This run uses the IHP SG13G2 PDK with a modified .lib file. The gates' delay, capacitance and power values were changed, so the results differ from those of the original IHP SG13G2. The other PDK files (.lef, .gds, wire RC) are unchanged.

--- src/rtl/fetch_stage.sv ---
// Instruction fetch stage: owns the PC, issues hold-until-resp I-cache reads and
// buffers fetched words in a small FIFO in front of decode.
module fetch_stage #(
    parameter logic [31:0] RESET_PC = 32'h0000_0060,
    parameter int          DEPTH    = 2
) (
    input  logic        clk,
    input  logic        rst_n,
    output logic        icache_read,
    output logic [31:0] icache_address,
    input  logic        icache_resp,
    input  logic [31:0] icache_rdata,
    input  logic        redirect,
    input  logic [31:0] redirect_pc,
    input  logic        stall,
    output logic        id_valid,
    output logic [31:0] id_pc,
    output logic [31:0] id_instr,
    output logic [6:0]  id_opcode,
    output logic [2:0]  id_funct3,
    output logic [6:0]  id_funct7
);
    localparam int AW = $clog2(DEPTH);
    localparam int CW = AW + 1;

    typedef enum logic [1:0] {IDLE, REQ, SQUASH} state_t;

    state_t        state, state_next;
    logic [31:0]   pc, pc_next;
    logic [31:0]   squash_addr, squash_addr_next;
    logic [AW-1:0] rd_ptr, wr_ptr;
    logic [CW-1:0] count, count_next;
    logic [31:0]   fifo_pc    [DEPTH];
    logic [31:0]   fifo_instr [DEPTH];
    logic          push, pop;
    logic [31:0]   target;

    assign target         = {redirect_pc[31:2], 2'b00};
    assign id_valid       = (count != '0);
    assign pop            = id_valid && !stall && !redirect;
    assign push           = (state == REQ) && icache_resp && !redirect;
    assign icache_read    = (state != IDLE);
    // A killed request keeps its original address on the bus until the cache answers.
    assign icache_address = (state == SQUASH) ? squash_addr : pc;

    always_comb begin
        count_next = count;
        if (redirect)
            count_next = '0;
        else
            count_next = count + CW'(push) - CW'(pop);
    end

    always_comb begin
        state_next       = state;
        pc_next          = pc;
        squash_addr_next = squash_addr;
        case (state)
            IDLE: begin
                if (redirect) begin
                    pc_next    = target;
                    state_next = REQ;
                end else if (count < CW'(DEPTH)) begin
                    state_next = REQ;
                end
            end
            REQ: begin
                if (icache_resp && !redirect) begin
                    pc_next    = pc + 32'd4;
                    state_next = (count_next < CW'(DEPTH)) ? REQ : IDLE;
                end else if (icache_resp) begin
                    pc_next = target;
                end else if (redirect) begin
                    squash_addr_next = pc;
                    pc_next          = target;
                    state_next       = SQUASH;
                end
            end
            SQUASH: begin
                if (redirect)
                    pc_next = target;
                if (icache_resp)
                    state_next = REQ;
            end
            default: state_next = IDLE;
        endcase
    end

    always_ff @(posedge clk or negedge rst_n) begin
        if (!rst_n) begin
            state       <= IDLE;
            pc          <= RESET_PC;
            squash_addr <= '0;
            count       <= '0;
            rd_ptr      <= '0;
            wr_ptr      <= '0;
        end else begin
            state       <= state_next;
            pc          <= pc_next;
            squash_addr <= squash_addr_next;
            count       <= count_next;
            if (redirect) begin
                rd_ptr <= '0;
                wr_ptr <= '0;
            end else begin
                if (push)
                    wr_ptr <= wr_ptr + AW'(1);
                if (pop)
                    rd_ptr <= rd_ptr + AW'(1);
            end
        end
    end

    always_ff @(posedge clk) begin
        if (push) begin
            fifo_pc[wr_ptr]    <= pc;
            fifo_instr[wr_ptr] <= icache_rdata;
        end
    end

    // Head fields read as zero whenever the FIFO is empty.
    assign id_pc     = id_valid ? fifo_pc[rd_ptr]    : '0;
    assign id_instr  = id_valid ? fifo_instr[rd_ptr] : '0;
    assign id_opcode = id_instr[6:0];
    assign id_funct3 = id_instr[14:12];
    assign id_funct7 = id_instr[31:25];
endmodule

--- config.mk ---
export PLATFORM = ihp-sg13g2
export DESIGN_NAME = fetch_stage
export DESIGN_NICKNAME = d
export VERILOG_FILES = /design/src/rtl/fetch_stage.sv
export SDC_FILE = /design/constraint.sdc
export NUM_CORES = 1
export LEC_CHECK = 0
export ABC_CLOCK_PERIOD_IN_PS = 2000
export BUFFER_PORTS_ARGS = -buffer_cell sg13g2_buf_2
export CELL_PAD_IN_SITES_DETAIL_PLACEMENT = 2
export CELL_PAD_IN_SITES_GLOBAL_PLACEMENT = 2
export CORE_MARGIN = 25
export CORE_UTILIZATION = 39
export DETAILED_ROUTE_END_ITERATION = 16
export GPL_TIMING_DRIVEN = 0
export LIB_FILES = /design/modified/sg13g2_stdcell_typ_1p20V_25C.lib
export PLACE_DENSITY_LB_ADDON = 0.1
export SETUP_SLACK_MARGIN = 0.05
export SLEW_MARGIN = 20
export SYNTH_ARGS = -nofsm -noshare
export SYNTH_HDL_FRONTEND = slang
export SYNTH_SLANG_ARGS = --single-unit
--- constraint.sdc ---
create_clock -name clk -period 2 [get_ports clk]
set_input_delay 0.5 -clock clk [delete_from_list [all_inputs] [get_ports clk]]
set_output_delay 0.5 -clock clk [all_outputs]
set_load 0.05 [all_outputs]
--- ihp-sg13g2_excerpts/config.mk ---
# Excerpt of ihp-sg13g2/config.mk
# A value set with ?= is a default, which the design's own settings replace.
export DONT_USE_CELLS += \
sg13g2_lgcp_1 \
sg13g2_sighold \
sg13g2_slgcp_1 \
sg13g2_dfrbp_2
export MIN_ROUTING_LAYER    ?= Metal2
export MAX_ROUTING_LAYER    ?= Metal5
--- ihp-sg13g2_excerpts/tech.lef ---
# Excerpt of ihp-sg13g2/lef/sg13g2_tech.lef
LAYER Metal1
  TYPE ROUTING ;
  DIRECTION HORIZONTAL ;
  PITCH 0.42 ;
  WIDTH 0.16 ;
END Metal1
LAYER Metal2
  TYPE ROUTING ;
  DIRECTION VERTICAL ;
  PITCH 0.48 ;
  WIDTH 0.20 ;
END Metal2
LAYER Metal3
  TYPE ROUTING ;
  DIRECTION HORIZONTAL ;
  PITCH 0.42 ;
  WIDTH 0.20 ;
END Metal3
LAYER Metal4
  TYPE ROUTING ;
  DIRECTION VERTICAL ;
  PITCH 0.48 ;
  WIDTH 0.20 ;
END Metal4
LAYER Metal5
  TYPE ROUTING ;
  DIRECTION HORIZONTAL ;
  PITCH 0.42 ;
  WIDTH 0.20 ;
END Metal5
# Excerpt of ihp-sg13g2/lef/sg13g2_stdcell.lef
SITE CoreSite
  CLASS CORE ;
  SIZE 0.48 BY 3.78 ;
END CoreSite
--- ihp-sg13g2_excerpts/setRC.tcl ---
# Excerpt of ihp-sg13g2/setRC.tcl
# kohm/um and pF/um, for estimates until the routed wires are extracted.
set_layer_rc -layer Metal2 -resistance 2.53519E-03 -capacitance 1.69121E-04
set_layer_rc -layer Metal3 -resistance 1.54329E-03 -capacitance 1.82832E-04
set_layer_rc -layer Metal4 -resistance 6.31424E-04 -capacitance 1.66454E-04
set_layer_rc -layer Metal5 -resistance 6.84051E-04 -capacitance 8.57431E-05
set_wire_rc -signal -resistance 2.07259E-03 -capacitance 1.73072E-04
set_wire_rc -clock -resistance 2.48603E-03 -capacitance 1.44812E-04
--- ihp-sg13g2_excerpts/modified/cells.lib ---
/* Modified .lib (not the original IHP SG13G2 values) */
/* Excerpt of the modified library that the flow read. It holds, for a selection of cell families,
   the type with the most total area after synthesis of run 1. Some cells of the worst setup path
   after layout of run 1 are included. Some of that path's arcs have their delay table, with only
   the index points near the path's slews and loads. Of an arc's conditions, only those that set its
   delay on the path are kept. The other tables are samples, cut to their first index points. Other
   cells, attributes and tables are omitted. */
/* /design/modified/sg13g2_stdcell_typ_1p20V_25C.lib (modified) */
library (sg13g2_stdcell_typ_1p20V_25C) {
  delay_model : table_lookup;
  capacitive_load_unit (1,pf);
  leakage_power_unit : "1pW";
  time_unit : "1ns";
  voltage_unit : "1V";
  nom_voltage : 1.2;
  power_lut_template (POWER_7x7ds1) {
    variable_1 : input_transition_time;
    variable_2 : total_output_net_capacitance;
  }
  lu_table_template (TIMING_DELAY_7x7ds1) {
    variable_1 : input_net_transition;
    variable_2 : total_output_net_capacitance;
  }
  power_lut_template (passive_POWER_7x1ds1) {
    variable_1 : input_transition_time;
  }
  cell (sg13g2_a21oi_1) {
    area : 9.072;
    cell_leakage_power : 201.48;
    pin (Y) {
      direction : "output";
      function : "!((A1*A2)+B1)";
      timing () {
        related_pin : "A1";
        timing_sense : negative_unate;
        timing_type : combinational;
        cell_rise (TIMING_DELAY_7x7ds1) {
          index_1 ("0.0186, 0.0966");
          index_2 ("0.001, 0.0234, 0.039");
          values ( \
            "0.0698962, 0.266267, 0.400417", \
            "0.108245, 0.314631, 0.449412" \
          );
        }
      }
    }
    pin (A1) {
      direction : "input";
      capacitance : 0.00313448;
    }
    pin (A2) {
      direction : "input";
      capacitance : 0.00317147;
    }
    pin (B1) {
      direction : "input";
      capacitance : 0.00299342;
    }
  }
  cell (sg13g2_and2_1) {
    area : 9.072;
    cell_leakage_power : 320.631;
    pin (X) {
      direction : "output";
      function : "(A*B)";
      timing () {
        related_pin : "A";
        timing_sense : positive_unate;
        timing_type : combinational;
        cell_rise (TIMING_DELAY_7x7ds1) {
          index_1 ("0.0186, 0.0966, 0.174");
          index_2 ("0.001, 0.0234, 0.039");
          values ( \
            "0.0556899, 0.113469, 0.150179", \
            "0.0827292, 0.141326, 0.177972", \
            "0.100473, 0.159764, 0.1966" \
          );
        }
      }
    }
    pin (A) {
      direction : "input";
      capacitance : 0.00269511;
    }
    pin (B) {
      direction : "input";
      capacitance : 0.00268829;
    }
  }
  cell (sg13g2_buf_1) {
    area : 7.2576;
    cell_leakage_power : 173.198;
    pin (X) {
      direction : "output";
      function : "A";
    }
    pin (A) {
      direction : "input";
      capacitance : 0.00178808;
    }
  }
  cell (sg13g2_buf_16) {
    area : 45.36;
    pin (X) {
      direction : "output";
      function : "A";
      timing () {
        related_pin : "A";
        timing_sense : positive_unate;
        timing_type : combinational;
        cell_rise (TIMING_DELAY_7x7ds1) {
          index_1 ("0.0186, 0.0966, 0.174");
          index_2 ("0.001, 0.3744, 0.624");
          values ( \
            "0.0554099, 0.128643, 0.172263", \
            "0.0926739, 0.167088, 0.210617", \
            "0.116846, 0.193256, 0.236591" \
          );
        }
      }
    }
    pin (A) {
      direction : "input";
      capacitance : 0.0134694;
    }
  }
  cell (sg13g2_buf_8) {
    area : 23.5872;
    pin (X) {
      direction : "output";
      function : "A";
      timing () {
        related_pin : "A";
        timing_sense : positive_unate;
        timing_type : combinational;
        cell_rise (TIMING_DELAY_7x7ds1) {
          index_1 ("0.0186, 0.0966, 0.174");
          index_2 ("0.001, 0.1872");
          values ( \
            "0.0553117, 0.127424", \
            "0.0927417, 0.166018", \
            "0.117093, 0.192313" \
          );
        }
        cell_fall (TIMING_DELAY_7x7ds1) {
          index_1 ("0.0966, 0.174, 0.3294");
          index_2 ("0.001, 0.1872, 0.312");
          values ( \
            "0.099196, 0.165281, 0.200702", \
            "0.123688, 0.191915, 0.227351", \
            "0.159067, 0.232134, 0.267629" \
          );
        }
      }
    }
    pin (A) {
      direction : "input";
      capacitance : 0.00676697;
    }
  }
  cell (sg13g2_dfrbpq_1) {
    area : 48.9888;
    cell_leakage_power : 668.776;
    pin (Q) {
      direction : "output";
      function : "IQ";
      timing () {
        related_pin : "CLK";
        timing_sense : non_unate;
        timing_type : rising_edge;
        cell_rise (TIMING_DELAY_7x7ds1) {
          index_1 ("0.0186, 0.0966");
          index_2 ("0.001, 0.0234");
          values ( \
            "0.186011, 0.263652", \
            "0.230721, 0.309045" \
          );
        }
      }
    }
    pin (CLK) {
      direction : "input";
      capacitance : 0.00315744;
      internal_power () {
        rise_power (passive_POWER_7x1ds1) {
          index_1 ("0.0186, 0.0966");
          values ( \
            "0.0117096, 0.0113001" \
          );
        }
      }
    }
    pin (D) {
      direction : "input";
      capacitance : 0.00161837;
    }
    pin (RESET_B) {
      direction : "input";
      capacitance : 0.00579879;
    }
    ff (IQ,IQN) {
      clear : "RESET_B'";
      clocked_on : "CLK";
      next_state : "D";
    }
  }
  cell (sg13g2_inv_1) {
    area : 5.4432;
    cell_leakage_power : 147.427;
    pin (Y) {
      direction : "output";
      function : "!(A)";
      timing () {
        related_pin : "A";
        timing_sense : negative_unate;
        timing_type : combinational;
        cell_rise (TIMING_DELAY_7x7ds1) {
          index_1 ("0.0186, 0.0966");
          index_2 ("0.001, 0.0234, 0.039");
          values ( \
            "0.0240607, 0.0993294, 0.14992", \
            "0.0466051, 0.149033, 0.20164" \
          );
        }
      }
    }
    pin (A) {
      direction : "input";
      capacitance : 0.00326889;
    }
  }
  cell (sg13g2_mux2_1) {
    area : 18.144;
    cell_leakage_power : 335.021;
    pin (X) {
      direction : "output";
      function : "(!S*A0)+(S*A1)";
      timing () {
        related_pin : "S";
        timing_sense : negative_unate;
        timing_type : combinational;
        when : "(A0 * !A1)";
        cell_fall (TIMING_DELAY_7x7ds1) {
          index_1 ("0.0186, 0.0966, 0.174");
          index_2 ("0.001, 0.0234, 0.039");
          values ( \
            "0.187119, 0.276323, 0.325095", \
            "0.232189, 0.321296, 0.370232", \
            "0.260909, 0.349857, 0.398994" \
          );
        }
      }
      internal_power () {
        related_pin : "S";
        rise_power (POWER_7x7ds1) {
          index_1 ("0.0186, 0.0966");
          index_2 ("0.001, 0.0234, 0.039");
          values ( \
            "0.0131613, 0.0137132, 0.0137531", \
            "0.0130289, 0.0135528, 0.0136374" \
          );
        }
      }
    }
    pin (A0) {
      direction : "input";
      capacitance : 0.00275274;
    }
    pin (A1) {
      direction : "input";
      capacitance : 0.00285576;
    }
    pin (S) {
      direction : "input";
      capacitance : 0.00499981;
    }
  }
  cell (sg13g2_nand2b_1) {
    area : 9.072;
    cell_leakage_power : 325.404;
    pin (Y) {
      direction : "output";
      function : "!(!A_N*B)";
      timing () {
        related_pin : "A_N";
        timing_sense : positive_unate;
        timing_type : combinational;
        cell_rise (TIMING_DELAY_7x7ds1) {
          index_1 ("0.0186, 0.0966");
          index_2 ("0.001, 0.0234");
          values ( \
            "0.0479227, 0.108158", \
            "0.0786058, 0.139366" \
          );
        }
      }
      internal_power () {
        related_pin : "B";
        rise_power (POWER_7x7ds1) {
          index_1 ("0.0186, 0.0966, 0.174");
          index_2 ("0.001, 0.0234, 0.039");
          values ( \
            "0.00220005, 0.00236493, 0.00233672", \
            "0.00204426, 0.00222289, 0.00224891", \
            "0.00218467, 0.00215792, 0.00219732" \
          );
        }
      }
    }
    pin (A_N) {
      direction : "input";
      capacitance : 0.00204038;
    }
    pin (B) {
      direction : "input";
      capacitance : 0.00275309;
    }
  }
  cell (sg13g2_nor2_1) {
    area : 7.2576;
    cell_leakage_power : 106.142;
    pin (Y) {
      direction : "output";
      function : "!(A+B)";
    }
    pin (A) {
      direction : "input";
      capacitance : 0.00319271;
    }
    pin (B) {
      direction : "input";
      capacitance : 0.00306501;
    }
  }
  cell (sg13g2_nor2b_2) {
    area : 12.7008;
    pin (Y) {
      direction : "output";
      function : "!(A+!B_N)";
      timing () {
        related_pin : "B_N";
        timing_sense : positive_unate;
        timing_type : combinational;
        cell_rise (TIMING_DELAY_7x7ds1) {
          index_1 ("0.0186, 0.0966, 0.174");
          index_2 ("0.001, 0.0468, 0.078");
          values ( \
            "0.0974111, 0.265338, 0.376687", \
            "0.144564, 0.312637, 0.42434", \
            "0.175869, 0.344926, 0.456585" \
          );
        }
      }
    }
    pin (A) {
      direction : "input";
      capacitance : 0.00595523;
    }
    pin (B_N) {
      direction : "input";
      capacitance : 0.00281449;
    }
  }
  cell (sg13g2_o21ai_1) {
    area : 9.072;
    cell_leakage_power : 225.419;
    pin (Y) {
      direction : "output";
      function : "!((A1+A2)*B1)";
      timing () {
        related_pin : "A1";
        timing_sense : negative_unate;
        timing_type : combinational;
        cell_rise (TIMING_DELAY_7x7ds1) {
          index_1 ("0.0186, 0.0966");
          index_2 ("0.001, 0.0234");
          values ( \
            "0.0848887, 0.284006", \
            "0.121092, 0.325161" \
          );
        }
      }
    }
    pin (A1) {
      direction : "input";
      capacitance : 0.00276467;
    }
    pin (A2) {
      direction : "input";
      capacitance : 0.00273929;
    }
    pin (B1) {
      direction : "input";
      capacitance : 0.0026319;
    }
  }
  cell (sg13g2_or2_1) {
    area : 9.072;
    cell_leakage_power : 210.258;
    pin (X) {
      direction : "output";
      function : "(A+B)";
      timing () {
        related_pin : "A";
        timing_sense : positive_unate;
        timing_type : combinational;
        cell_rise (TIMING_DELAY_7x7ds1) {
          index_1 ("0.0186, 0.0966, 0.174");
          index_2 ("0.001, 0.0234, 0.039");
          values ( \
            "0.0907504, 0.196969, 0.266896", \
            "0.150584, 0.257645, 0.327658", \
            "0.18917, 0.297631, 0.367577" \
          );
        }
      }
    }
    pin (A) {
      direction : "input";
      capacitance : 0.00202437;
    }
    pin (B) {
      direction : "input";
      capacitance : 0.00188364;
    }
  }
  cell (sg13g2_tiehi) {
    area : 7.2576;
    cell_leakage_power : 127.745;
    pin (L_HI) {
      direction : "output";
      function : "1";
    }
  }
  cell (sg13g2_xor2_1) {
    area : 14.5152;
    cell_leakage_power : 393.66;
    pin (X) {
      direction : "output";
      function : "(A^B)";
      timing () {
        related_pin : "A";
        timing_sense : non_unate;
        timing_type : combinational;
        cell_rise (TIMING_DELAY_7x7ds1) {
          index_1 ("0.0186, 0.0966, 0.174");
          index_2 ("0.001, 0.0234, 0.039");
          values ( \
            "0.0540281, 0.175414, 0.25855", \
            "0.0803524, 0.205866, 0.289273", \
            "0.096462, 0.2315, 0.315605" \
          );
        }
      }
    }
    pin (A) {
      direction : "input";
      capacitance : 0.00494093;
    }
    pin (B) {
      direction : "input";
      capacitance : 0.00441662;
    }
  }
}
The following results are with the modified .lib, not the original.
### Use of the excerpt's cells after synthesis of run 1

Cells by type:

| library cell | number | area (µm²) |
|---|---|---|
| dfrbpq_1 | 198 | 9699.8 |
| mux2_1 | 181 | 3284.1 |
| nand2b_1 | 83 | 753.0 |
| a21oi_1 | 81 | 734.8 |
| buf_1 | 86 | 624.2 |
| o21ai_1 | 47 | 426.4 |
| xor2_1 | 22 | 319.3 |
| nor2_1 | 17 | 123.4 |
| and2_1 | 13 | 117.9 |
| inv_1 | 11 | 59.9 |
| buf_16 | 1 | 45.4 |
| or2_1 | 5 | 45.4 |
| buf_8 | 1 | 23.6 |
| tiehi | 1 | 7.3 |
| types not in the excerpt (15) | 189 | 1694.2 |
| total | 936 | 17958.5 |

### Worst setup path after layout of run 1, arc by arc

Loads are pin plus wire capacitance. Wire resistance can move a delay away from a plain table lookup.

| start of the path | value |
|---|---|
| kind | reg2out |
| clock arrival at the launching flip-flop | 0.3397 ns |

Arc by arc:

| library cell | timing arc | edge in and out | wire delay to the input (ns) | input slew (ns) | fanout | load capacitance (pF) | arc delay (ns) |
|---|---|---|---|---|---|---|---|
| dfrbpq_1 | CLK -> Q | rise -> rise | 0.0000 | 0.0311 | 1 | 0.0099 | 0.2239 |
| buf_8 | A -> X | rise -> rise | 0.0001 | 0.0591 | 3 | 0.0173 | 0.0810 |
| nor2b_2 | B_N -> Y | rise -> rise | 0.0004 | 0.0236 | 2 | 0.0123 | 0.1419 |
| buf_8 | A -> X | rise -> rise | 0.0001 | 0.0829 | 3 | 0.0251 | 0.0955 |
| buf_16 | A -> X | rise -> rise | 0.0005 | 0.0280 | 2 | 0.0208 | 0.0638 |
| buf_16 | A -> X | rise -> rise | 0.0004 | 0.0194 | 3 | 0.0372 | 0.0627 |
| buf_16 | A -> X | rise -> rise | 0.0006 | 0.0226 | 8 | 0.0605 | 0.0684 |
| mux2_1 | S -> X | rise -> fall | 0.0019 | 0.0280 | 1 | 0.0165 | 0.2542 |
| buf_8 | A -> X | fall -> fall | 0.0004 | 0.1023 | 1 | 0.0535 | 0.1193 |

| end of the path | value |
|---|---|
| arrival time | 1.4555 ns |
| required time | 1.5000 ns |
| setup slack | 0.0445 ns |

The following results are with the modified .lib, not the original.
==> results of run 1 <==
==> final timing paths <==
check / startpoint / endpoint / slack (ns) / cells after the start
max: state[1] / icache_address[27] / 0.04 / 8
max reg2reg: state[0] / fifo_instr[0][14] / 0.15 / 13
min in group asynchronous: rst_n / squash_addr[5] / 0.53 / 2
min reg2reg: fifo_pc[1][5] / fifo_pc[1][5] / 0.34 / 2
max in group asynchronous: rst_n / squash_addr[24] / 0.38 / 5
min: fifo_pc[1][5] / fifo_pc[1][5] / 0.34 / 2
==> metal layers <==
layer	GRT usage	up-vias
Metal1	-	4127
Metal2	0.233	3794
Metal3	0.143	64
Metal4	0.00168	0
Metal5	0	-
==> layout by cell type (no fill, tap or decap), types with 2 or more instances in the layout <==
cell      Yosys  final
buf_2        23    157
xnor2_1       6      6
nor3_1        5      5
buf_16        1     30
buf_1        86    115
dfrbpq_1    198    198
buf_8         1     94
a21oi_2       0     40
a221oi_1      4      4
nand4_1      13     13
and4_1        2      2
nor2_2        0      4
nand2_2       0      6
nand2b_1     83     82
inv_1        11     17
tiehi         1    128
a22oi_1      12     12
a21oi_1      81     41
mux2_1      181    180
o21ai_1      47     47
nand2_1      99     93
and2_1       13     13
nor2_1       17     13
or2_1         5      5
nand3b_1      2      2
buf_4         4     54
xor2_1       22     22
nor4_2        1      2
nand3_1      13     13
==> flip-flops by register name, summed over array words and instances, names as in the netlist <==
signal       count
wr_ptr           1
pc              32
count            2
rd_ptr           1
fifo_pc         64
fifo_instr      64
state            2
squash_addr     32
==> repair_timing <==
action,in CTS,in global routing
gates resized for setup,192,139
setup endpoints to repair,224,200
hold buffers,0,0
hold endpoints to repair,0,0
pin swaps,5,18
gates cloned,0,0
setup buffers,8,19
==> worst max-delay path, stage by stage, from the launching register on <==
cell      delay (ns)
dfrbpq_1        0.22
buf_8           0.08
nor2b_2         0.14
buf_8           0.10
buf_16          0.06
buf_16          0.06
buf_16          0.07
mux2_1          0.25
buf_8           0.12
==> cell type report <==
cell class / count / area (um2) / share of cell area
plain buffers: 115 / 1380 / 0.0555
inverters: 11 / 59.9 / 0.00241
multi-input cells: 611 / 7510 / 0.302
clock buffers: 49 / 1500 / 0.0605
repair buffers: 286 / 3740 / 0.150
clock inverters: 6 / 32.7 / 0.00131
flip-flops and latches: 198 / 9700 / 0.390
tie cells: 128 / 929 / 0.0374
==> cell families (layout without fill, tap and decap cells) <==
logic type	count (synthesis)	in the layout
compound gates	144	144
buf+inv	126	467
xor+xnor	28	28
mux	181	181
other cells	1	128
simple gates	258	258
flops	198	198
==> synth_stat cells <==
library cell	number	share of area
tiehi	1	0.00040
or2_1	5	0.0025
nand3b_1	2	0.0014
nand3_1	13	0.0066
and4_1	2	0.0016
and2_1	13	0.0066
nor2_1	17	0.0069
mux2_1	181	0.18
xnor2_1	6	0.0048
a21oi_1	81	0.041
a221oi_1	4	0.0032
inv_1	11	0.0033
dfrbpq_1	198	0.54
nor4_1	2	0.0012
buf_8	1	0.0013
nor2b_1	2	0.0010
a22oi_1	12	0.0072
buf_1	86	0.035
o21ai_1	47	0.024
xor2_1	22	0.018
buf_4	4	0.0032
nand4_1	13	0.0079
nor3_1	5	0.0025
nor4_2	1	0.0012
buf_2	23	0.012
nand2b_1	83	0.042
and3_1	1	0.00071
buf_16	1	0.0025
nand2_1	99	0.040
==> metrics by stage <==
| stage | util | total power, W |
|---|---|---|
| after floorplan | - | 0.0108 |
| after global placement | 0.452 | 0.0117 |
| after detailed placement | 0.465 | 0.0119 |
| after CTS | 0.523 | 0.0169 |
| after global routing | 0.548 | 0.0178 |
| final | 0.548 | 0.0172 |
==> power groups by stage <==
stage                     clock network, W  registers (W)  logic, W
after global placement                   0        0.00828   0.00343
final                              0.00463        0.00830   0.00431
after floorplan                          0        0.00817   0.00265
after CTS                          0.00465        0.00829   0.00399
after global routing               0.00484        0.00842   0.00459
after detailed placement                 0        0.00833   0.00362
==> metrics list, run 1 <==
- The tightest hold path in the finished design has a slack of ~0.34 ns.
* Inserted Diodes: 0
- After floorplanning, the core was divided into 56 placement rows.
- Cell area after layout: between 20000 and 25000 um2
- Summed over all nets, wire length on Metal3 after detailed routing comes to 21300 um.
- Relative slew slack: 0.864
* Floorplan die height: 265 um
- After detailed routing, the Metal4 layer carries roughly 520 um of wire.
* Fraction of power spent switching nets: 0.210
* Distinct cell type count of the synthesized netlist: 29
* Type of the worst setup path: reg2out
- Number of max-cap violations: 0
- Total Die Area: 70000 um2
* Final-stage net count: 1469
* Per-cell via count in the routed design: 5.69
* Combinational share of power: 0.250
* Post-layout minimum cycle time: ~2.0 ns
- Of the post-synthesis cell area, the part taken by muxes is 0.183.
- Routed length on Metal2: roughly 28000 um
* Tap cells: 0
* Flip-flop and latch count after synthesis: slightly below 200
- Boundary pin count: about 180
- Critical-path maximum fanout: 8
- Pwr dens: between 600 and 700 nW/um2
- In this run the cell area of the synthesized design comes to approximately 18000 um2.
* Max-slew violation count: 0
* First-iteration detailed-routing DRC count: approximately 370
- Combinational family with the most area after synthesis: multiplexers
* Leakage: roughly 3000 nW
- Final global-route overflow total: 0
- Count of input and output buffers: 178
* Simple-Gate Fraction of Synth Area: 0.122
- DP HPWL: around 38000 um
- Sequential-to-total area share from yosys stat: 0.540
- In the routed design, unresolved DRC markers number 0.
- Min-delay worst type: reg2reg
- Entering global routing, the biggest net connects 17 pins.
- STA classifies the critical path startpoint as a register.
- Count of mapped cells out of synthesis: roughly 940
- Number of buffers created by CTS: 49
* Global routing usage summed across all routing layers: 0.0919
* Highest Signal Layer: Metal4
* Drt first pass iters: 4
* Residual antenna-violating net count after detailed routing: 0
- Internal cell power: roughly 0.014 W
- IR analysis of the VDD net gives a maximum drop of 16100 uV.
- Number of synthesis warnings: 1
* Required time at the endpoint of the critical path: 1.50 ns
- After detailed routing, the average wire length per cell comes to between 30 and 40 um.
- Placed Cells incl. Taps: around 1300
- In this run the horizontal extent of the chip is 265 um.
* Clock Root Buffer: buf_8
* Effective utilization at floorplan: 0.396
- The post-synthesis compound-gate area fraction was 0.0751.
* Xor/xnor cell area share of the yosys netlist: 0.0226
- Core Box Area: between 40000 and 50000 um2
- Worst clock skew: approximately 0.0057 ns
- Post-Place Worst Slack: -0.806 ns
- Count of endpoints failing hold in the final timing report: 0
- Area added between synthesis and finish: 38.4%
- The worst setup path is captured at a primary output.
- Setup violations remaining at the end of the flow were counted as 0.
* Slew at the pin with the worst max-slew slack: approximately 0.34 ns
* Clock latency on the worst-skew pair: about 0.34 ns
* Max clock buf depth: 3
* CTS sink count: slightly below 200
- Level count of the clock H-tree: 5
- Portion of the clock cycle consumed by the worst path in the final layout: 0.978
* Total negative setup slack: 0 ns
* Area after DPL: roughly 21000 um2
- Number of global-route vias before repair: slightly below 9000
- Worst path setup slack after routing: ~0.044 ns
- The number of antenna violations at the first check in global routing came to 0.
- TritonCTS built the clock tree.
- Arrival time of data at the critical path endpoint: around 1.5 ns
- Setup repair after global routing missed its margin: true
- Once layout is complete, the cells apart from fillers number ~1400.
- Clk pin slew, worst setup/hold paths: around 0.03 ns
- Total via count after detailed routing: around 8000
- At the end of routability-driven placement, the weighted congestion stood at roughly 0.54.
- Run status: complete, but fails checks
* Number of max-fanout violations in the final report: 1
- Post-Synthesis Mean Instance Area: 19.2 um2
* Violated checks: fanout limit
- Achievable Freq: 511 MHz
- Switching power summed over all nets: approximately 0.0036 W
- Clk pwr share: 0.269
* Filler instances: ~2700
* Post-detailed-routing wire length: about 50000 um
- Proportion of layout cells with a drive suffix above 1: 0.278
- Fraction of power consumed by sequential logic: 0.481
- First-pass GRT wire length: 71500 um
Power figures use the tool's default switching activity.
==> run 2: changes to the inputs <==
==> constraint.sdc (replaced) <==
create_clock -name clk -period 2 [get_ports clk]
set_input_delay 0.1 -clock clk [delete_from_list [all_inputs] [get_ports clk]]
set_output_delay 0.1 -clock clk [all_outputs]
set_load 0.05 [all_outputs]
The following results are with the modified .lib, not the original.
==> run 2 against run 1 <==
Effect of this change: the run still ends with fanout limit unresolved; final area fell by 5.2%; worst setup slack better by 0.12 ns; non-clock buffer count increased by 20; via count about the same; global-route usage up 0.089 points; hold slack got worse by 0.32 ns; count of clock-buffer cells in the layout is the same; first-iteration DRC count is 17% lower; cell count up 1.4%; largest power group unchanged.
==> metrics list, run 2 (synthesized netlist as in run 1, its figures left out) <==
- The flow ran to the end, but the final reports show violations.
- The final reports fail on fanout limit.
- Routed wire per std cell: 34.7 um
- The first routing iteration left between 300 and 400 violations.
- The routed design has slightly below 50000 um of wire.
- For this design the static power due to leakage is between 3000 and 4000 nW.
* Clk pwr share: 0.277
* Commonest non-fill, non-tap cells in the layout: buf_2 (217), dfrbpq_1 (198), mux2_1 (181)
* Reg2Reg Setup Slack: between 0.15 and 0.2 ns
- In the routed design, unresolved DRC markers number 0.
* Max clock buf depth: 3
- After detailed routing, the number of vias per cell comes to 5.61.
- First-pass GRT wire length: between 70000 and 80000 um
- TritonCTS built the clock tree.
- Critical Path Sink Type: register
- The floorplan step defined a die boundary enclosing 70000 um2.
- The library cell used most frequently in the layout, excluding fill and tap cells, is buf_2.
* Residual antenna-violating net count after detailed routing: 0
* Max-slew violation count: 0
- Counting instances, the worst hold path has a depth of 4.
* Clk pin slew, worst setup/hold paths: roughly 0.03 ns
- The floorplan step set the die height to 265 um.
* Drt first pass iters: 4
- Routed length on Metal2: between 20000 and 30000 um
- Switching power summed over all nets: about 0.0035 W
- Achievable Freq: ~540 MHz
- Row cnt: between 50 and 60
- Pwr dens: 708 nW/um2
* Number of max-cap violations: 0
- The final layout contains ~1500 nets.
* Clock latency on the worst-skew pair: 0.34 ns
- Min-delay worst type: in2reg
- Total length of routed Metal3 wires: around 21000 um
* Metal4 layer wire length in the routed design: ~520 um
- In the final layout, the share of cells above drive strength 1 is 0.211.
- The design received a total of 0 well taps at floorplan.
- Core Box Area: 45300 um2
* Global routing usage summed across all routing layers: 0.0928
- For the pin with the worst max-slew slack, the measured transition is 0.330 ns.
* Worst Hold Endpoint: pc[13]
- Number of buffers created by CTS: 49
- Of all nets on the critical path, the largest fanout is 8.
- Of the total power, the share spent switching nets is 0.210.
- Number of max-fanout violations in the final report: 1
* Count of final setup violators: 0
- Count of input and output buffers: between 150 and 200
- The startpoint identified for the worst register-to-register timing path is state[0].
- Type of the worst setup path: reg2reg
* Arrival time of data at the critical path endpoint: 2.02 ns
- STA puts the critical path data required time at roughly 2.2 ns.
* Inserted Diodes: 0
- Global routing finished with a remaining overflow of 0.
- In this run the most critical hold path is launched from redirect_pc[13].
* Antenna violations before repair: 0
- Boundary pin count: about 180
- Level count of the clock H-tree: 5
* Combinational share of power: 0.226
- Final Wtd Congestion: 0.542
* Worst ir drop on vdd: between 15000 and 20000 uV
- The die is roughly 260 um wide.
- Once detailed placement completed, the half-perimeter wirelength came to between 30000 and 40000 um.
- CP Launch Type: register
- Portion of the clock cycle consumed by the worst path in the final layout: 0.918
- The share of total power dissipated in sequential elements is 0.497.
- For this run, the share of the core covered by cells in the final layout is 0.520.
- In the final layout, the registers with the most flip-flops are fifo_instr: 64 flops, fifo_pc: 64 flops.
* Pin count of the biggest net entering global routing: 17
- For the worst flop-to-flop path, the logic depth is 13.
- Total via count after detailed routing: approximately 8000
* CTS sink count: slightly below 200
- For the finished layout, the period the worst path requires is between 1.5 and 2 ns.
- Number of global-route vias before repair: ~9100
* Clock Root Buffer: buf_8
- Count of endpoints failing hold in the final timing report: 0
* Setup repair after global routing missed its margin: false
- Internal cell power: ~0.013 W
- Measured against its own limit, the worst slew margin works out to 0.869.
- Effective utilization at floorplan: 0.396
- Between clock sinks in the finished design, the worst skew comes to between 0.005 and 0.006 ns.
* Area added between synthesis and finish: 31.2%
- Summed over all failing endpoints, the final setup total negative slack is 0 ns.
- In this run the critical register-to-register path is captured at fifo_instr[0][14].
-- run 2: cell types whose count changed in the layout (fill, tap and decap cells not counted), sizes merged --
cell / delta
buf: -16
dlygate4sd3: +36
-- run 2: how the worst max path moves through the flow --
stage	endpoint	from	slack, ns	cells after the start
2_1_floorplan	pc[29]	pc[5]	0.39	7
3_3_place_gp	fifo_pc[0][20]	state[1]	0.05	9
3_5_place_dp	fifo_pc[0][19]	state[0]	-0.66	13
4_1_cts	fifo_pc[1][22]	state[0]	0.05	12
5_1_grt	id_opcode[1]	count[0]	0.04	9
6_report	fifo_instr[0][14]	state[0]	0.16	13
-- run 2: layout make-up --
| class | count | area, um2 |
|---|---|---|
| Buffer | 115 | 978 |
| Clock buffer | 49 | 1500 |
| Clock inverter | 6 | 32.7 |
| Fill cell | 2762 | 21800 |
| Inverter | 11 | 59.9 |
| Multi-Input combinational cell | 611 | 7270 |
| Sequential cell | 198 | 9700 |
| Tie cell | 128 | 929 |
| Timing Repair Buffer | 306 | 3090 |
-- run 2: what timing repair did --
action / CTS / global route
pin swaps: 1 / 2
setup buffers: 2 / 9
resized for setup: 40 / 30
endpoints found under the setup margin: 189 / 161
hold buffers: 35 / 1
hold endpoints to repair: 59 / 1
-- run 2: metal layers --
metal	global-route usage	part of all wire
Metal5	0	0
Metal2	0.237	0.56
Metal4	0.00112	0.010
Metal3	0.143	0.43
-- run 2: power groups by stage --
stage | logic (W) | clock network (W) | registers [W]
finish | 0.00377 | 0.00462 | 0.00829
global route | 0.00405 | 0.00483 | 0.00840
CTS | 0.00375 | 0.00465 | 0.00829
detailed placement | 0.00362 | 0 | 0.00833
global placement | 0.00343 | 0 | 0.00828
floorplan | 0.00265 | 0 | 0.00817
-- run 2: critical path, stage by stage, from the launching register on --
cell      delay (ns)
dfrbpq_1        0.21
buf_4           0.09
buf_2           0.10
nand3b_1        0.09
buf_2           0.11
buf_2           0.09
buf_4           0.10
nand2b_2        0.12
nor2_2          0.08
buf_4           0.12
buf_8           0.10
buf_2           0.10
buf_4           0.14
mux2_1          0.24
-- run 2: stage by stage --
step                      setup WS [ns]  power [W]  hold WS [ns]  instance area [um2]  instances
after CTS                        0.0506     0.0167       0.00311                23400       1414
after floorplan                   0.390     0.0108         0.215                18900       1063
after global placement           0.0470     0.0117         0.297                20500       1241
final                             0.164     0.0167        0.0275                23600       1424
after global routing             0.0383     0.0173       0.00608                23600       1424
after detailed placement         -0.661     0.0119         0.307                21100       1322
==> run 3: changes to the inputs <==
- CELL_PAD_IN_SITES_DETAIL_PLACEMENT: 2 -> not set
- CELL_PAD_IN_SITES_GLOBAL_PLACEMENT: 2 -> not set
- CORE_UTILIZATION: 39 -> 55
- PLACE_DENSITY: not set -> 0.8
- PLACE_DENSITY_LB_ADDON: 0.1 -> not set
The following results are with the modified .lib, not the original.
==> run 3 against run 2 <==
Effect of this change: the flow still finishes with violations (fanout limit); global-route usage up 1.2 points; first-iteration DRC count up 81%; sequential cell count unchanged; maximum frequency down 3.2%; clock skew about the same; core utilization up 22 points; via count up 4.2%; critical path type unchanged.
==> metrics list, run 3 (synthesized netlist as in run 1, its figures left out) <==
- Run status: complete, but fails checks
- The checks that failed: fanout limit.
* Slowest CP cell: mux2_1
- Compared with the post-synthesis result, the final layout area differs by 31.8%.
- For this design the top-level I/O count stands at around 180.
* CP Launch Type: register
* Leakage: 1360 nW
* Final global-route overflow total: 0
- Level count of the clock H-tree: 5
- Across the whole layout, storage elements account for slightly below 10000 um2.
* Final-stage net count: between 1000 and 1500
- WHS Path Cells: 4
- Global routing usage summed across all routing layers: 0.105
* Placed Cells incl. Taps: between 1000 and 1500
- Entering global routing, the biggest net connects 17 pins.
- By instance count, the cell type seen most on the critical path is buf_2.
- Type of the worst setup path: reg2reg
* Post-layout minimum cycle time: roughly 1.9 ns
- Worst ir drop on vdd: about 13000 uV
- Max-slew violation count: 0
* Critical-path maximum fanout: 8
- The total area inside the core boundary comes to 32000 um2.
* Cell class contributing the biggest share of worst-path delay: buffers and inverters
* Clock Root Buffer: buf_8
- The multi-input combinational cells in the finished layout cover a total of around 7300 um2.
- After detailed routing, the number of remaining DRC violations is 0.
* Clk pin slew, worst setup/hold paths: 0.03 ns
* Clock latency on the worst-skew pair: about 0.34 ns
- Achievable Freq: around 530 MHz
- Dividing the final minimum period by the clock period gives 0.948.
* Routed wire per std cell: between 30 and 40 um
- The die is 231 um wide.
* Proportion of layout cells with a drive suffix above 1: 0.209
- The library cell used most frequently in the layout, excluding fill and tap cells, is buf_2.
- Antenna violations before repair: 0
* Worst hold slack across all endpoints: approximately 0.022 ns
- Setup violations remaining at the end of the flow were counted as 0.
- For this run, the share of the core covered by cells in the final layout is 0.740.
- Row cnt: 47
- Summed over all nets, the half-perimeter wirelength after detailed placement is roughly 33000 um.
* Max clock buf depth: 3
- Total Die Area: 53200 um2
- Setup repair after global routing could not meet its margin everywhere.
* Effective utilization at floorplan: 0.562
* Per-cell via count in the routed design: approximately 5.8
- Reg2Reg Setup Slack: roughly 0.10 ns
* Count of input and output buffers: ~180
- First-pass GRT wire length: roughly 64000 um
- Number of buffers created by CTS: just under 50
- Between clock sinks in the finished design, the worst skew comes to roughly 0.0051 ns.
* Number of max-cap violations: 0
* Number of global-route vias before repair: about 8500
- Stage delay of the slowest cell on the critical path: about 0.25 ns
* Clock tree from TritonCTS: done
- The hold violation count in the final report came to 0.
* Drt first pass iters: 5
* Post-detailed-routing wire length: 43700 um
- Power spread over the standard cell area amounts to ~700 nW/um2.
* Critical Path Sink Type: register
- Power after layout: between 0.015 and 0.02 W
* Final Wtd Congestion: 0.557
* Min-delay worst type: in2reg
* Residual antenna-violating net count after detailed routing: 0
* Arrival time of data at the critical path endpoint: approximately 2.1 ns
* Commonest non-fill, non-tap cells in the layout: buf_2 (220), dfrbpq_1 (198), mux2_1 (181)
* Chain of cells forming the critical path: buf_4 > buf_2 > nand3b_1 > buf_2 > buf_2 > buf_4 > nand2b_2 > nor2_1 > buf_2 > buf_8 > buf_2 > buf_4 > mux2_1
- The number of buffers and inverters on the critical path is 9.
* Slew at the pin with the worst max-slew slack: 0.331 ns
* Worst Reg-to-Reg Cells: 13
* Inserted Diodes: 0
- CTS sink count: about 200
- The number of max-fanout violations in the final report came to 1.
- First-iteration detailed-routing DRC count: approximately 550
- The critical path crosses 13 cells after its start point.
* Worst path setup slack after routing: between 0.1 and 0.15 ns
- Data on the critical path is required at its endpoint by 2.19 ns.
- The finished layout holds around 1400 standard cells, fillers aside.
* Total via count after detailed routing: 8324
* Post-Place Worst Slack: -0.609 ns
* Regs by FF count: fifo_instr: 64 flops, fifo_pc: 64 flops
* Tap cells: 0
- Relative slew slack: 0.868
- The layout has about 1300 filler cells.
- In this run the vertical extent of the chip is between 200 and 250 um.
run 3: cell types whose count changed in the layout (fill, tap and decap cells not counted):
cell / before / now
nor2b_2: 0 / 1
buf_4: 17 / 11
a21oi_2: 2 / 3
a21oi_1: 79 / 78
nor2b_1: 2 / 1
buf_1: 142 / 148
dlygate4sd3_1: 36 / 43
buf_2: 217 / 220
run 3: worst paths after layout:
kind | startpoint | endpoint
max reg2reg | state[0] | fifo_instr[0][19]
min reg2reg | fifo_pc[1][6] | fifo_pc[1][6]
max in group asynchronous | rst_n | squash_addr[21]
min | redirect_pc[13] | pc[13]
min in group asynchronous | rst_n | squash_addr[27]
max | state[0] | fifo_instr[0][19]
run 3: repair_timing:
action                                 in CTS  in global routing
endpoints found under the hold margin      57                  8
hold buffers                               36                  7
pin swaps                                   0                  2
cloned                                      0                  0
setup buffers                               2                 11
resized for setup                          32                 30
setup endpoints to repair                 152                158
run 3: through the flow:
step	instance area (um2)	setup TNS, ns
after detailed placement	21100	-32.96
after CTS	23300	0
final	23700	0
after global routing	23700	0
after floorplan	18900	0
after global placement	20500	0
run 3: area by class of cell:
| type | instances | share of cell area |
|---|---|---|
| plain buffers | 115 | 0.0408 |
| clock buffers | 49 | 0.0635 |
| clock inverters | 6 | 0.00138 |
| inverters | 11 | 0.00253 |
| multi-input cells | 611 | 0.308 |
| flip-flops and latches | 198 | 0.410 |
| tie cells | 128 | 0.0392 |
| repair buffers | 316 | 0.135 |
run 3: power by group:
part / switching [W] / total [W] / internal, W
sequential: 0.000473 / 0.00829 / 0.00782
clock: 0.00122 / 0.00458 / 0.00336
combinational: 0.00173 / 0.00372 / 0.00200
total: 0.00342 / 0.0166 / 0.0132
run 3: worst register-to-register path, stage delays in order, from the launching register on:
cell and delay, ns:
dfrbpq_1 0.21, buf_4 0.09, buf_2 0.12, nand3b_1 0.11, buf_2 0.12, buf_2 0.10
buf_4 0.11, nand2b_2 0.11, nor2_1 0.10, buf_2 0.11, buf_8 0.09, buf_2 0.10
buf_4 0.13, mux2_1 0.25
run 3: routing by layer:
layer | global-route usage | routed length, um | vias up
Metal1 | - | - | 4178
Metal4 | 0.00225 | 1980 | 6
Metal3 | 0.168 | 19300 | 277
Metal2 | 0.259 | 22300 | 3863
Metal5 | 0 | 71 | -
